<file path="src/rtl/captador_serie_4bits_pkg.sv">
// Shared types and constants for the serial-in front end of the 4-bit load register.
package captador_pkg;

   typedef enum logic [1:0] {
      REPOSO   = 2'd0,
      RECIBIR  = 2'd1,
      PARIDAD  = 2'd2,
      ENTREGAR = 2'd3
   } estado_t;

   localparam int ANCHO_DATO        = 4;
   localparam int ANCHO_CONT_BITS   = $clog2(ANCHO_DATO);
   // Wide enough for a reload value of up to 16 cycles per bit (0..15).
   localparam int ANCHO_CONT_CICLOS = 4;

endpackage

</file>
<file path="src/rtl/captador_serie_4bits_if.sv">
// Serial line, strobe and word/load outputs of captador_serie_4bits.
interface captador_serie_4bits_if;
   import captador_pkg::*;

   logic                  habilitar;
   logic                  inicio;
   logic                  dato_serie;
   logic [ANCHO_DATO-1:0] datos;
   logic                  carga;
   logic                  ocupado;
   logic                  error;

   modport master (
      output habilitar, inicio, dato_serie,
      input  datos, carga, ocupado, error
   );

   modport slave (
      input  habilitar, inicio, dato_serie,
      output datos, carga, ocupado, error
   );

endinterface

</file>
<file path="src/rtl/captador_serie_4bits_contador_tiempo_bit.sv">
// Bit-period down-counter: reloads CICLOS_POR_BIT-1 on load or terminal count.
module contador_tiempo_bit
   import captador_pkg::*;
#(
   parameter int CICLOS_POR_BIT = 1
) (
   input  logic reloj,
   input  logic reinicio_n,
   input  logic cargar,
   input  logic contar,
   output logic fin
);

   localparam logic [ANCHO_CONT_CICLOS-1:0] RECARGA = ANCHO_CONT_CICLOS'(CICLOS_POR_BIT - 1);

   logic [ANCHO_CONT_CICLOS-1:0] cuenta;

   always_ff @(posedge reloj) begin
      if (!reinicio_n) begin
         cuenta <= '0;
      end else if (cargar || (contar && fin)) begin
         cuenta <= RECARGA;
      end else if (contar) begin
         cuenta <= cuenta - 1'b1;
      end
   end

   assign fin = (cuenta == '0);

endmodule

</file>
<file path="src/rtl/captador_serie_4bits.sv">
// Serial-to-4-bit front end with one-cycle load pulse.
// Optional even-parity fifth bit enabled by defining CAPTADOR_PARIDAD_EN.
module captador_serie_4bits
   import captador_pkg::*;
#(
   parameter int CICLOS_POR_BIT = 1,
   parameter int LSB_PRIMERO    = 1
) (
   input  logic                 reloj,
   input  logic                 reinicio_n,
   captador_serie_4bits_if.slave bus
);

   estado_t                    estado, estado_sig;
   logic [ANCHO_CONT_BITS-1:0] cont_bits;
   logic [ANCHO_DATO-1:0]      desplaz, desplaz_sig;
   logic [ANCHO_DATO-1:0]      datos_q;
   logic                       fin_bit;
   logic                       cargar_ctr;
   logic                       contar;
   logic                       muestrear;

   contador_tiempo_bit #(.CICLOS_POR_BIT(CICLOS_POR_BIT)) u_contador (
      .reloj      (reloj),
      .reinicio_n (reinicio_n),
      .cargar     (cargar_ctr),
      .contar     (contar),
      .fin        (fin_bit)
   );

   always_comb begin
      estado_sig = estado;
      cargar_ctr = 1'b0;
      contar     = 1'b0;
      if (bus.habilitar) begin
         case (estado)
            REPOSO: begin
               if (bus.inicio) begin
                  estado_sig = RECIBIR;
                  cargar_ctr = 1'b1;
               end
            end
            RECIBIR: begin
               contar = 1'b1;
               if (fin_bit && (cont_bits == ANCHO_CONT_BITS'(ANCHO_DATO - 1))) begin
`ifdef CAPTADOR_PARIDAD_EN
                  estado_sig = PARIDAD;
`else
                  estado_sig = ENTREGAR;
`endif
               end
            end
`ifdef CAPTADOR_PARIDAD_EN
            PARIDAD: begin
               contar = 1'b1;
               if (fin_bit) begin
                  estado_sig = (bus.dato_serie == ^desplaz) ? ENTREGAR : REPOSO;
               end
            end
`endif
            ENTREGAR: estado_sig = REPOSO;
            default:  estado_sig = REPOSO;
         endcase
      end
   end

   always_comb begin
      desplaz_sig = desplaz;
      if (LSB_PRIMERO != 0) begin
         desplaz_sig = {bus.dato_serie, desplaz[ANCHO_DATO-1:1]};
      end else begin
         desplaz_sig = {desplaz[ANCHO_DATO-2:0], bus.dato_serie};
      end
   end

   assign muestrear = contar && fin_bit && (estado == RECIBIR);

   // The output word is latched on entry to ENTREGAR so it is already valid
   // during the carga cycle; from RECIBIR that includes the bit being sampled.
   always_ff @(posedge reloj) begin
      if (!reinicio_n) begin
         estado    <= REPOSO;
         cont_bits <= '0;
         desplaz   <= '0;
         datos_q   <= '0;
      end else begin
         estado <= estado_sig;
         if (cargar_ctr) begin
            cont_bits <= '0;
         end else if (muestrear) begin
            cont_bits <= cont_bits + 1'b1;
            desplaz   <= desplaz_sig;
         end
         if ((estado_sig == ENTREGAR) && (estado != ENTREGAR)) begin
            datos_q <= (estado == RECIBIR) ? desplaz_sig : desplaz;
         end
      end
   end

   assign bus.datos   = datos_q;
   assign bus.carga   = bus.habilitar && (estado == ENTREGAR);
   assign bus.ocupado = (estado != REPOSO);

`ifdef CAPTADOR_PARIDAD_EN
   logic error_q;

   always_ff @(posedge reloj) begin
      if (!reinicio_n) begin
         error_q <= 1'b0;
      end else if (bus.habilitar) begin
         error_q <= (estado == PARIDAD) && fin_bit && (bus.dato_serie != ^desplaz);
      end
   end

   assign bus.error = error_q && bus.habilitar;
`else
   assign bus.error = 1'b0;
`endif

endmodule
</file>
<file path="src/flat_wrapper.sv">
// flat-port wrapper written by rule: the top's interface ports become plain ports
module captador_serie_4bits_flat import captador_pkg::*;
#(
   parameter int CICLOS_POR_BIT = 1,
   parameter int LSB_PRIMERO    = 1
)
  (reloj, reinicio_n, bus_habilitar, bus_inicio, bus_dato_serie, bus_datos, bus_carga, bus_ocupado, bus_error);
  captador_serie_4bits_if bus_i ();
  input  logic reloj;
  input  logic reinicio_n;
  input wire logic [$bits(bus_i.habilitar)-1:0] bus_habilitar;
  input wire logic [$bits(bus_i.inicio)-1:0] bus_inicio;
  input wire logic [$bits(bus_i.dato_serie)-1:0] bus_dato_serie;
  output wire logic [$bits(bus_i.datos)-1:0] bus_datos;
  output wire logic [$bits(bus_i.carga)-1:0] bus_carga;
  output wire logic [$bits(bus_i.ocupado)-1:0] bus_ocupado;
  output wire logic [$bits(bus_i.error)-1:0] bus_error;
  assign bus_i.habilitar = bus_habilitar;
  assign bus_i.inicio = bus_inicio;
  assign bus_i.dato_serie = bus_dato_serie;
  assign bus_datos = bus_i.datos;
  assign bus_carga = bus_i.carga;
  assign bus_ocupado = bus_i.ocupado;
  assign bus_error = bus_i.error;
  captador_serie_4bits #(.CICLOS_POR_BIT(CICLOS_POR_BIT), .LSB_PRIMERO(LSB_PRIMERO)) u_core (.reloj(reloj), .reinicio_n(reinicio_n), .bus(bus_i));
endmodule
</file>
<file path="config.mk">
export PLATFORM = ihp-sg13g2
export DESIGN_NAME = captador_serie_4bits_flat
export DESIGN_NICKNAME = d
export VERILOG_FILES = /design/src/rtl/captador_serie_4bits_pkg.sv /design/src/rtl/captador_serie_4bits_if.sv /design/src/rtl/captador_serie_4bits_contador_tiempo_bit.sv /design/src/rtl/captador_serie_4bits.sv /design/src/flat_wrapper.sv
export SDC_FILE = /design/constraint.sdc
export NUM_CORES = 1
export LEC_CHECK = 0
export BUFFER_PORTS_ARGS = -buffer_cell sg13g2_buf_2
export CAP_MARGIN = 20
export CORE_AREA = 20 20 83 86
export CTS_BUF_LIST = sg13g2_buf_4 sg13g2_buf_8 sg13g2_buf_16
export CTS_CLUSTER_SIZE = 7
export DETAILED_ROUTE_END_ITERATION = 8
export DIE_AREA = 0 0 103 106
export SLEW_MARGIN = 25
export SYNTH_ARGS = -nofsm -noshare
export SYNTH_HDL_FRONTEND = slang
export SYNTH_HIERARCHICAL = 1
export SYNTH_SLANG_ARGS = --single-unit
</file>
<file path="constraint.sdc">
create_clock -name reloj -period 1 [get_ports reloj]
set_clock_uncertainty 0.15 [all_clocks]
set_input_delay 0.1 -clock reloj [delete_from_list [all_inputs] [get_ports reloj]]
set_output_delay 0.1 -clock reloj [all_outputs]
set_load 0.005 [all_outputs]
</file>
<file path="ihp-sg13g2_excerpts/config.mk">
# From ihp-sg13g2/config.mk (excerpt)
# The design's config.mk overrides what is set with ?=.
export DONT_USE_CELLS += \
sg13g2_lgcp_1 \
sg13g2_sighold \
sg13g2_slgcp_1 \
sg13g2_dfrbp_2
export IO_PLACER_V ?= Metal2
export IO_PLACER_H ?= Metal3
export CORE_MARGIN ?= 17.5
export PLACE_DENSITY ?= 0.65
export MIN_ROUTING_LAYER    ?= Metal2
export MAX_ROUTING_LAYER    ?= Metal5
</file>
<file path="ihp-sg13g2_excerpts/tech.lef">
# From ihp-sg13g2/lef/sg13g2_tech.lef (excerpt)
LAYER Metal1
  TYPE ROUTING ;
  DIRECTION HORIZONTAL ;
  PITCH 0.42 ;
  WIDTH 0.16 ;
END Metal1
LAYER Metal2
  TYPE ROUTING ;
  DIRECTION VERTICAL ;
  PITCH 0.48 ;
  WIDTH 0.20 ;
END Metal2
LAYER Metal3
  TYPE ROUTING ;
  DIRECTION HORIZONTAL ;
  PITCH 0.42 ;
  WIDTH 0.20 ;
END Metal3
LAYER Metal4
  TYPE ROUTING ;
  DIRECTION VERTICAL ;
  PITCH 0.48 ;
  WIDTH 0.20 ;
END Metal4
LAYER Metal5
  TYPE ROUTING ;
  DIRECTION HORIZONTAL ;
  PITCH 0.42 ;
  WIDTH 0.20 ;
END Metal5
# From ihp-sg13g2/lef/sg13g2_stdcell.lef (excerpt)
SITE CoreSite
  CLASS CORE ;
  SIZE 0.48 BY 3.78 ;
END CoreSite
</file>
<file path="ihp-sg13g2_excerpts/setRC.tcl">
# From ihp-sg13g2/setRC.tcl (excerpt)
# Resistance in kohm and capacitance in pF, per um of wire. Final timing uses extracted values instead.
set_layer_rc -layer Metal2 -resistance 2.53519E-03 -capacitance 1.69121E-04
set_layer_rc -layer Metal3 -resistance 1.54329E-03 -capacitance 1.82832E-04
set_layer_rc -layer Metal4 -resistance 6.31424E-04 -capacitance 1.66454E-04
set_layer_rc -layer Metal5 -resistance 6.84051E-04 -capacitance 8.57431E-05
set_wire_rc -signal -resistance 2.07259E-03 -capacitance 1.73072E-04
set_wire_rc -clock -resistance 2.48603E-03 -capacitance 1.44812E-04
</file>
<file path="ihp-sg13g2_excerpts/cells.lib">
/* An excerpt, not the whole library; the values are those that the flow read. It holds, for a
   selection of cell families, the type with the most instances after synthesis of run 1. It also
   covers part of the worst setup path after layout of run 1. Delay tables are given for some arcs
   of that path, cut to the rows and columns near its slews and loads. Where several tables fit an
   arc's edges, the slowest sets its delay; tables that set no delay on this path are left out.
   Other cells, attributes and tables are omitted. */
/* ihp-sg13g2/lib/sg13g2_stdcell_typ_1p20V_25C.lib */
library (sg13g2_stdcell_typ_1p20V_25C) {
  delay_model : table_lookup;
  capacitive_load_unit (1,pf);
  leakage_power_unit : "1pW";
  time_unit : "1ns";
  voltage_unit : "1V";
  nom_temperature : 25;
  nom_voltage : 1.2;
  operating_conditions (sg13g2_stdcell_typ_1p20V_25C) {
    process : 1;
    temperature : 25;
    voltage : 1.2;
  }
  lu_table_template (TIMING_DELAY_7x7ds1) {
    variable_1 : input_net_transition;
    variable_2 : total_output_net_capacitance;
  }
  cell (sg13g2_and2_2) {
    area : 10.8864;
    pin (X) {
      direction : "output";
      function : "(A*B)";
      timing () {
        related_pin : "A";
        timing_sense : positive_unate;
        timing_type : combinational;
        cell_rise (TIMING_DELAY_7x7ds1) {
          index_1 ("0.0966, 0.174");
          index_2 ("0.001, 0.0468");
          values ( \
            "0.118442, 0.19711", \
            "0.144467, 0.225039" \
          );
        }
      }
    }
    pin (A) {
      direction : "input";
      capacitance : 0.00253864;
    }
    pin (B) {
      direction : "input";
      capacitance : 0.00255322;
    }
  }
  cell (sg13g2_dfrbpq_1) {
    area : 48.9888;
    cell_leakage_power : 510.516;
    pin (Q) {
      direction : "output";
      function : "IQ";
    }
    pin (CLK) {
      direction : "input";
      capacitance : 0.00276968;
    }
    pin (D) {
      direction : "input";
      capacitance : 0.00141962;
    }
    pin (RESET_B) {
      direction : "input";
      capacitance : 0.00508666;
    }
    ff (IQ,IQN) {
      clear : "RESET_B'";
      clocked_on : "CLK";
      next_state : "D";
    }
  }
  cell (sg13g2_dfrbpq_2) {
    area : 50.8032;
    pin (Q) {
      direction : "output";
      function : "IQ";
      timing () {
        related_pin : "CLK";
        timing_sense : non_unate;
        timing_type : rising_edge;
        cell_fall (TIMING_DELAY_7x7ds1) {
          index_1 ("0.0186, 0.0966");
          index_2 ("0.001, 0.0468");
          values ( \
            "0.166796, 0.229169", \
            "0.204373, 0.266674" \
          );
        }
      }
    }
    pin (CLK) {
      direction : "input";
      capacitance : 0.00277906;
    }
    pin (D) {
      direction : "input";
      capacitance : 0.00142328;
    }
    pin (RESET_B) {
      direction : "input";
      capacitance : 0.00513072;
    }
    ff (IQ,IQN) {
      clear : "RESET_B'";
      clocked_on : "CLK";
      next_state : "D";
    }
  }
  cell (sg13g2_mux2_1) {
    area : 18.144;
    pin (X) {
      direction : "output";
      function : "(!S*A0)+(S*A1)";
      timing () {
        related_pin : "S";
        timing_sense : negative_unate;
        timing_type : combinational;
        when : "(A0 * !A1)";
        cell_rise (TIMING_DELAY_7x7ds1) {
          index_1 ("0.0966, 0.174, 0.3294");
          index_2 ("0.001, 0.0234");
          values ( \
            "0.148863, 0.218209", \
            "0.169573, 0.238893", \
            "0.198968, 0.268352" \
          );
        }
      }
    }
    pin (A0) {
      direction : "input";
      capacitance : 0.00278055;
    }
    pin (A1) {
      direction : "input";
      capacitance : 0.00288461;
    }
    pin (S) {
      direction : "input";
      capacitance : 0.00505031;
    }
  }
  cell (sg13g2_nand3_1) {
    area : 9.072;
    cell_leakage_power : 87.1848;
    pin (Y) {
      direction : "output";
      function : "!(A*B*C)";
      timing () {
        related_pin : "C";
        timing_sense : negative_unate;
        timing_type : combinational;
        cell_fall (TIMING_DELAY_7x7ds1) {
          index_1 ("0.0186, 0.0966");
          index_2 ("0.001, 0.0234");
          values ( \
            "0.0571511, 0.192513", \
            "0.0828929, 0.223763" \
          );
        }
      }
    }
    pin (A) {
      direction : "input";
      capacitance : 0.00287977;
    }
    pin (B) {
      direction : "input";
      capacitance : 0.00300949;
    }
    pin (C) {
      direction : "input";
      capacitance : 0.00297917;
    }
  }
  cell (sg13g2_nor4_2) {
    area : 21.7728;
    pin (Y) {
      direction : "output";
      function : "!(A+B+C+D)";
      timing () {
        related_pin : "A";
        timing_sense : negative_unate;
        timing_type : combinational;
        cell_rise (TIMING_DELAY_7x7ds1) {
          index_1 ("0.0186, 0.0966, 0.174");
          index_2 ("0.001, 0.0468");
          values ( \
            "0.111204, 0.386114", \
            "0.13666, 0.41212", \
            "0.153314, 0.431654" \
          );
        }
      }
    }
    pin (A) {
      direction : "input";
      capacitance : 0.00575888;
    }
    pin (B) {
      direction : "input";
      capacitance : 0.00571716;
    }
    pin (C) {
      direction : "input";
      capacitance : 0.00567206;
    }
    pin (D) {
      direction : "input";
      capacitance : 0.00553397;
    }
  }
  cell (sg13g2_o21ai_1) {
    area : 9.072;
    cell_leakage_power : 126.64;
    pin (Y) {
      direction : "output";
      function : "!((A1+A2)*B1)";
    }
    pin (A1) {
      direction : "input";
      capacitance : 0.00337155;
    }
    pin (A2) {
      direction : "input";
      capacitance : 0.0033406;
    }
    pin (B1) {
      direction : "input";
      capacitance : 0.00320963;
    }
  }
}
</file>
---- Use of the excerpt's cells after synthesis of run 1 ----
instances and area
  cell type         count  area (µm²)
  dfrbpq_1          15     734.8
  o21ai_1           15     136.1
  nand3_1           9      81.6
  nor4_2            1      21.8
  mux2_1            1      18.1
  other types (21)  61     566.1
  all cells         102    1558.6

---- Worst setup path after layout of run 1, arc by arc ----
With extracted wires. A load is pins plus wire; the timer also models wire resistance, so a delay can differ from the table's value at that load.
start of the path
  path type ............................... reg2reg
  launch clock arrival .................... 0.1854 ns
arc by arc
  cell type  timing arc  edge in and out  input wire delay (ns)  slew at the input (ns)  load (pF)  cell delay (ns)
  dfrbpq_2   CLK->Q      rise->fall       0.0000                 0.0383                  0.0100     0.1885
  nor4_2     A->Y        fall->rise       0.0001                 0.0291                  0.0102     0.1701
  and2_2     A->X        rise->rise       0.0001                 0.1442                  0.0145     0.1580
  nand3_1    C->Y        rise->fall       0.0001                 0.0499                  0.0103     0.1247
  mux2_1     S->X        fall->rise       0.0000                 0.1153                  0.0031     0.1603
at the end point
  arrival time ............................ 0.9873 ns
  required time ........................... 0.9210 ns
  slack ................................... -0.0663 ns

==> results of run 1 <==
flip-flops by register name, summed over array words and instances, names as in the netlist:
signal	cells
u_core/cont_bits	2
u_core/desplaz	3
u_core/estado	2
u_core/u_contador/cuenta	4
u_core/bus.datos	4
worst max-delay path: cells and delay by family (launching register included):
kind,cells,cell delay [ps]
flip-flops,1,190
multiplexers,1,160
AND/OR/NAND/NOR,3,450
synth_stat cells, types with 3 or more instances:
master	number	area share [%]
nor2b_1	9	5.2
a21oi_1	6	3.5
nor2_1	3	1.4
nand2b_1	4	2.3
dfrbpq_1	15	47
and2_1	7	4.1
o21ai_1	15	8.7
nand4_1	4	2.8
nand3_1	9	5.2
inv_1	6	2.1
timing repair:
item                       in CTS  in global routing
pin swaps                      12                  4
setup buffers                   3                  4
resized for setup               5                  1
hold endpoints to repair        3                  0
hold buffers                    2                  0
setup endpoints to repair      12                 14
per-stage QoR:
step / utilization (%) / TNS, ps
after floorplan: - / -191
after global placement: 49.8 / -268
after detailed placement: 49.8 / -378
after CTS: 54.1 / -398
after global routing: 55.0 / -1330
final: 55.0 / -320
layer usage:
metal	part of all wire (%)	GRT usage [%]	wire length (um)
Metal5	0	0	0
Metal4	2.4	0	73
Metal3	43	6.65	1320
Metal2	55	12.2	1690
layout make-up:
cell class | count | share of cell area, %
clock buffer | 5 | 3.50
timing repair buffer | 38 | 16.4
multi-input combinational | 74 | 36.3
inverter | 6 | 1.66
tie | 16 | 5.60
sequential | 15 | 35.7
clock inverter | 3 | 0.787
worst paths after layout:
kind | startpoint | endpoint | slack [ps] | cells after the start
setup / recovery | u_core/u_contador/cuenta[0] | u_core/cont_bits[1] | -70 | 4
hold / removal | bus_inicio | u_core/estado[0] | 2 | 3
setup reg to reg | u_core/u_contador/cuenta[0] | u_core/cont_bits[1] | -70 | 4
hold reg to reg | u_core/desplaz[3] | u_core/desplaz[3] | 170 | 2
power by group:
group / internal (mW) / switching (mW)
Sequential: 0.874 / 0.0250
Clock: 0.192 / 0.151
Combinational: 0.111 / 0.0921
Total: 1.18 / 0.268
logic make-up (layout without fill, tap and decap cells):
kind of cell           count (synthesis)  after routing  share of synthesized area, %
AOI/OAI and AO/OA                     23             23                          14.1
buffers and inverters                 10             52                          4.19
muxes                                  1              1                          1.16
other                                  3             16                          1.40
DFF                                   15             15                          47.1
and+or+nand+nor                       50             50                          32.0
==> results.yml, run 1 <==
drt:
  vias: 858
  wl_per_cell_um: 19.6
  drt_pass1_iterations: 4
  wl_um: 3080
  ant_nets: 0
  viasPerCell: 5.46
  drc: 0
  first_iter_violations: 28
place:
  gp_congestion: 0.477
  place_hpwl_um: 2320
  placed_cell_area_um2: 1880
  port_buffers: 10
  dp_slack_ps: -55.7
  place_inst: 140
power_and_ir_drop:
  peakVddDrop_uv: 5170
  pwr_density_cell_nw_per_um2: 697
  total_power_mw: 1.45
  p_leak_nw: 112
final_layout:
  drive_gt1_share_pct: 19.1
  nFillCells: 232
  finalNetCount: 161
  final_common_cell: "buf_1"
  seqCellArea_um2: 740
  stdcell_count: 157
  diodes: 0
  final_cell_mix: "buf_1 (21), o21ai_1 (15), tiehi (15)"
  multi_input_area_um2: 753
  area_growth_syn_to_layout_pct: 33.1
  fin_area_um2: 2070
grt:
  grtUsageTotal_pct: 4.50
  grt_pass1_vias: 930
  grt_max_degree: 9
  grt_overflow_total: 0
  grt_antenna_before_repair: 0
  grt_pass1_wl_um: 5130
setup_path:
  worstPathCellList: "nor4_2 > and2_2 > nand3_1 > mux2_1"
  cp.required_ps: 920
  critPathCaptureType: "flip-flop"
  slowest_stage: "dfrbpq_2"
  critPathMaxFanout: 3
  crit_type: "reg -> reg"
  cpPeakStageDelay_ps: 190
  worst_ep_arrival_time_ps: 990
  cp-start-kind: "flip-flop"
sta:
  drv_slew: 0
  worst_hold_slack_ps: 2.22
  setup_viol: 11
  worst_slack_ps: -66.3
  drv_fanout: 0
  rsz0062_at_grt: "true"
  layout_min_cycle_time_ps: 1070
  fmax_mhz: 938
  relSlewSlack_pct: 93.7
  worstMarginPinSlew_ps: 157
  timing.final.crit_share_pct: 107
  hold_viol_final: 0
status:
  violations: "negative setup slack"
  status: "complete, but fails checks"
synthesis:
  ys_ff_latch: 15
  synthFlopType: "dfrbpq_1"
  syn_inst: 102
  synth_area_um2: 1560
  yosysUniqueCellTypes: 26
  ys_seq_area_share_pct: 47.1
  syn_area_per_cell_um2: 15.3
  ys.warnings.count: 5
cts:
  clk_pin_slew_ps: 40
  root_buffer: "buf_4"
  tritoncts: "built"
  cts_made_buffers: 5
  cts_sinks: 15
  clock_path_buffers: 2
  insertion_delay_ps: 190
  htreeDepth: 2
floorplanning:
  coreArea_um2: 3770
  start_util_pct: 41.3
  die_area_um2: 10900
  ioPinCount: 12
  fp.dieW_um: 103
  rows: 16
  n_tap_cell: 0
  die_h_um: 106
run:
  maxCapViolCount: 0
worst_hold_path:
  hp-class: "in -> reg"
Note: power is estimated with default switching activity, not from simulation.
==> run 2: changes to the inputs <==
--- a/config.mk
+++ b/config.mk
@@ -15,5 +15,5 @@
 export SLEW_MARGIN = 25
 export SYNTH_ARGS = -nofsm -noshare
 export SYNTH_HDL_FRONTEND = slang
-export SYNTH_HIERARCHICAL = 1
 export SYNTH_SLANG_ARGS = --single-unit
+export TNS_END_PERCENT = 30
==> run 2 against run 1 <==
The run still ends with negative setup slack unresolved. Count of clock-buffer cells in the layout unchanged. Worst setup slack improved by 44 ps. Maximum frequency increased by 4.3%. Utilization decreased by 1.7 points. Critical endpoint is now u_core.bus.datos[3]. Largest cell class is now registers.
==> results.yml, run 2 <==
drt:
  ant_nets: 0
  drc: 0
  viasPerCell: 4.81
  vias: 683
  wl_um: 2280
  wl_per_cell_um: 16.1
  drt_pass1_iterations: 3
  first_iter_violations: 12
place:
  port_buffers: 10
  place_inst: 128
  placed_cell_area_um2: 1850
  gp_congestion: 0.480
  dp_slack_ps: -38.0
  place_hpwl_um: 1760
synthesis:
  synth_area_leaders: "dfrbpq_1 (53%), mux2_2 (5.4%), mux2_1 (4.9%)"
  synthMuxAreaShare_pct: 10.2
  yosys-top-cells-count: "dfrbpq_1 (16), o21ai_1 (8), and2_1 (6)"
  synthFlopType: "dfrbpq_1"
  yosysUniqueCellTypes: 27
  ys_seq_area_share_pct: 52.7
  syn_inst: 83
  synthSimpleGateAreaFrac_pct: 20.9
  ys_ff_latch: 16
  synth_compound_area_share_pct: 8.54
  synth_area_um2: 1490
  syn_area_per_cell_um2: 17.9
  synthMostInstantiatedCell: "dfrbpq_1"
  synth.top_cell.area_share_pct: 52.7
  synth_comb_area_leader: "simple AND/OR/NAND/NOR gates"
  ys.warnings.count: 1
  synth_xor_area_share_pct: 1.95
  synth_top_cell_by_area: "dfrbpq_1"
final_layout:
  finalNetCount: 146
  drive_gt1_share_pct: 21.1
  final_cell_mix: "buf_1 (23), tiehi (16), buf_2 (13), dfrbpq_1 (13)"
  final_common_cell: "buf_1"
  area_growth_syn_to_layout_pct: 35.1
  stdcell_count: 142
  diodes: 0
  fin_area_um2: 2010
  post-route-util_pct: 53.3
worst_hold_path:
  hp-class: "in -> reg"
cts:
  clk_pin_slew_ps: 40
  tritoncts: "built"
  insertion_delay_ps: 180
  htreeDepth: 2
  cts_made_buffers: 5
  root_buffer: "buf_4"
  clock_path_buffers: 2
  cts_sinks: 16
setup_path:
  worst-r2r-setup-slack_ps: -20
  worst_ep_arrival_time_ps: 930
  reg2reg_to: "u_core.bus.datos[3]"
  reg2reg_depth: 5
  critPathMaxFanout: 8
  critPathCaptureType: "flip-flop"
  endpoint: "u_core.bus.datos[3]"
  crit_type: "reg -> reg"
  startpoint: "u_core.u_contador.cuenta[1]"
  cp.required_ps: 910
  reg2reg_from: "u_core.u_contador.cuenta[1]"
  cp-start-kind: "flip-flop"
grt:
  grt_overflow_total: 0
  busiest_layer: "Metal2"
  grt_util_metal3_pct: 4.77
  grtUsageTotal_pct: 3.31
  metal4_usage_pct: 0
  grt_antenna_before_repair: 0
  grt_pass1_wl_um: 3890
  grt_pass1_vias: 732
  grt_max_degree: 9
  use_metal2_pct: 9.15
sta:
  drv_slew: 0
  worstMarginPinSlew_ps: 167
  rsz0062_at_grt: "true"
  hold_viol_final: 0
  relSlewSlack_pct: 93.3
  fmax_mhz: 978
  timing.final.crit_share_pct: 102
  setup_viol: 9
  layout_min_cycle_time_ps: 1020
  drv_fanout: 0
  worst_slack_ps: -22.3
floorplanning:
  start_util_pct: 39.4
  fp.dieW_um: 103
  rows: 16
  die_h_um: 106
  die_area_um2: 10900
  coreArea_um2: 3770
  ioPinCount: 12
  n_tap_cell: 0
status:
  violations: "negative setup slack"
  status: "complete, but fails checks"
power_and_ir_drop:
  p_leak_nw: 120
  pwr_density_cell_nw_per_um2: 646
  peakVddDrop_uv: 3240
run:
  maxCapViolCount: 0
-- run 2: layout make-up --
class	count	area (um^2)
tie	17	123
clock inverter	3	16.3
timing repair buffer	40	356
sequential	16	789
multi-input combinational	56	626
inverter	5	27.2
clock buffer	5	72.6
fill	215	1760
-- run 2: kinds of logic after synthesis --
family | Yosys count
muxes | 8
and+or+nand+nor | 33
xor gates and xnor gates | 2
AOI/OAI and AO/OA | 13
buffers and inverters | 9
DFF | 16
other | 2
-- run 2: worst min path at each step --
stage	from	to	slack, ps	depth (start not counted)
final	bus_inicio	u_core.estado[0]	30	4
after global routing	bus_inicio	u_core.estado[0]	10	4
after CTS	bus_inicio	u_core.estado[0]	20	4
after detailed placement	u_core.bus.datos[3]	u_core.bus.datos[3]	130	2
after global placement	u_core.bus.datos[0]	u_core.bus.datos[0]	140	2
after floorplan	bus_habilitar	u_core.estado[0]	30	1
-- run 2: through the flow --
step | hold WS (ps) | power, mW | TNS, ps
finish | 31.0 | 1.30 | -89.2
global route | 14.8 | 1.35 | -875
CTS | 21.7 | 1.31 | -107
detailed placement | 134 | 0.958 | -188
global placement | 136 | 0.957 | -46.5
floorplan | 31.7 | 0.929 | -222
-- run 2: layer usage --
metal	wire length (um)	share of wire, %
Metal2	1300	57
Metal3	941	41
Metal4	37	1.6
Metal5	0	0
-- run 2: report_power, final --
group          internal [mW]  switching (mW)
sequential             0.874         0.00226
combinational         0.0383          0.0393
clock                  0.192           0.152
total                   1.10           0.194
-- run 2: repair_timing --
item                                    4_1_cts  5_1_grt
endpoints found under the setup margin       13       16
hold buffers                                  2        0
gates resized for setup                       2        2
setup buffers                                 4        0
pin swaps                                     5        1
hold endpoints to repair                      2        0
-- run 2: worst max-delay path: stages (launching register included) --
cell and delay, ps:
dfrbpq_2 190, nor3_2 130, and4_1 200, buf_8 90, nand3_1 80, o21ai_1 50
==> run 3: changes to the inputs <==
--- a/config.mk
+++ b/config.mk
@@ -7,11 +7,14 @@
 export LEC_CHECK = 0
 export BUFFER_PORTS_ARGS = -buffer_cell sg13g2_buf_2
 export CAP_MARGIN = 20
-export CORE_AREA = 20 20 83 86
+export CELL_PAD_IN_SITES_DETAIL_PLACEMENT = 2
+export CELL_PAD_IN_SITES_GLOBAL_PLACEMENT = 2
+export CORE_MARGIN = 20
+export CORE_UTILIZATION = 34
 export CTS_BUF_LIST = sg13g2_buf_4 sg13g2_buf_8 sg13g2_buf_16
 export CTS_CLUSTER_SIZE = 7
 export DETAILED_ROUTE_END_ITERATION = 8
-export DIE_AREA = 0 0 103 106
+export PLACE_DENSITY_LB_ADDON = 0.1
 export SLEW_MARGIN = 25
 export SYNTH_ARGS = -nofsm -noshare
 export SYNTH_HDL_FRONTEND = slang
==> run 3 against run 2 <==
Total power increased by 2.1%. Sequential share of layout area decreased by 0.64 points. Critical endpoint is now u_core.desplaz[3]. Hold slack improved by 12 ps. Largest cell class unchanged. Critical path depth unchanged. Clock power increased by 2%. Via count increased by 2.8%. Sequential cell count unchanged. The flow still finishes with violations (negative setup slack). Global-route usage increased by 0.89 points. Cell count increased by 1.4%.
==> results.yml, run 3 (same netlist as run 2, synthesis figures left out) <==
final_layout:
  drive_gt1_share_pct: 26.4
  fin_area_um2: 2050
  post-route-util_pct: 51.5
  final_cell_mix: "buf_1 (22), buf_2 (16), tiehi (16)"
  diodes: 0
  area_growth_syn_to_layout_pct: 37.7
  finalNetCount: 148
  final_common_cell: "buf_1"
sta:
  worst_hold_slack_ps: 43.5
  drv_slew: 0
  layout_min_cycle_time_ps: 1050
  drv_fanout: 0
  worst_slack_ps: -46.3
  fmax_mhz: 956
  setup_viol: 14
  hold_viol_final: 0
  timing.final.crit_share_pct: 105
  rsz0062_at_grt: "true"
  relSlewSlack_pct: 92.3
  worstMarginPinSlew_ps: 193
drt:
  viasPerCell: 4.88
  wl_per_cell_um: 21.3
  first_iter_violations: 20
  ant_nets: 0
  vias: 702
  drc: 0
  drt_pass1_iterations: 3
  wl_um: 3070
floorplanning:
  start_util_pct: 37.4
  die_h_um: 106
  rows: 16
  coreArea_um2: 3980
  ioPinCount: 12
  n_tap_cell: 0
  die_area_um2: 11300
  fp.dieW_um: 106
worst_hold_path:
  hp-class: "in -> reg"
power_and_ir_drop:
  pwr_density_cell_nw_per_um2: 647
  total_power_mw: 1.33
  p_leak_nw: 125
  peakVddDrop_uv: 5170
setup_path:
  crit_type: "reg -> reg"
  cp.required_ps: 920
  critPathMaxFanout: 5
  cp-start-kind: "flip-flop"
  cpPeakStageDelay_ps: 200
  worstPathCellList: "nor2b_2 > nand3_1 > buf_4 > mux2_1 > and2_1"
  slowest_stage: "dfrbpq_2"
  worst_ep_arrival_time_ps: 970
  critPathCaptureType: "flip-flop"
place:
  place_hpwl_um: 2190
  port_buffers: 10
  gp_congestion: 0.453
  placed_cell_area_um2: 1820
status:
  status: "complete, but fails checks"
  violations: "negative setup slack"
cts:
  cts_made_buffers: 5
  clk_pin_slew_ps: 40
  root_buffer: "buf_4"
  cts_sinks: 16
  htreeDepth: 2
  tritoncts: "built"
  insertion_delay_ps: 190
  clock_path_buffers: 2
grt:
  grt_util_metal3_pct: 6.29
  grt_antenna_before_repair: 0
  metal4_usage_pct: 0
  grt_overflow_total: 0
  busiest_layer: "Metal2"
  grt_pass1_vias: 822
  grt_max_degree: 9
  use_metal2_pct: 11.2
  grtUsageTotal_pct: 4.21
  grt_pass1_wl_um: 4900
run:
  maxCapViolCount: 0
==> run 3: worst paths after layout <==
check | from | to | slack (ps) | cells past startpoint
max | u_core.estado[0] | u_core.desplaz[3] | -50 | 5
max reg2reg | u_core.estado[0] | u_core.desplaz[3] | -50 | 5
min reg2reg | u_core.bus.datos[2] | u_core.bus.datos[2] | 150 | 2
min | bus_dato_serie | u_core.desplaz[3] | 40 | 3
==> run 3: area by class of cell <==
class | count | area [um^2]
fillers | 270 | 1930
flip-flops and latches | 16 | 791
multi-input cells | 56 | 642
repair buffers | 42 | 376
tie cells | 17 | 123
clock buffers | 5 | 72.6
inverters | 5 | 27.2
clock inverters | 3 | 16.3
==> run 3: metal layers <==
layer / routed length [um] / vias up
Metal5: 0 / -
Metal4: 0 / 0
Metal3: 1310 / 0
Metal2: 1760 / 302
Metal1: - / 400
==> run 3: power by group <==
| part | switching, mW | internal, mW |
|---|---|---|
| registers | 0.00311 | 0.874 |
| logic | 0.0476 | 0.0481 |
| clock network | 0.161 | 0.192 |
| total | 0.211 | 1.11 |
==> run 3: timing repair <==
action | 4_1_cts | 5_1_grt
resized for setup | 4 | 9
hold buffers | 2 | 0
setup buffers | 3 | 4
hold endpoints to repair | 3 | 0
pin swaps | 3 | 6
endpoints found under the setup margin | 15 | 17
==> run 3: through the flow <==
| step | setup slack (ps) | TNS [ps] | instances |
|---|---|---|---|
| 2_1_floorplan | -32.7 | -222 | 98 |
| 3_3_place_gp | -45.0 | -342 | 127 |
| 3_5_place_dp | -84.4 | -710 | 127 |
| 4_1_cts | -68.5 | -543 | 140 |
| 5_1_grt | -149 | -1470 | 144 |
| 6_report | -46.3 | -430 | 144 |
==> run 3: critical path, delay by kind of cell, from the launching register on <==
family | cells | cell delay [ps]
buffers and inverters | 1 | 120
DFF | 1 | 200
muxes | 1 | 140
and+or+nand+nor | 3 | 340
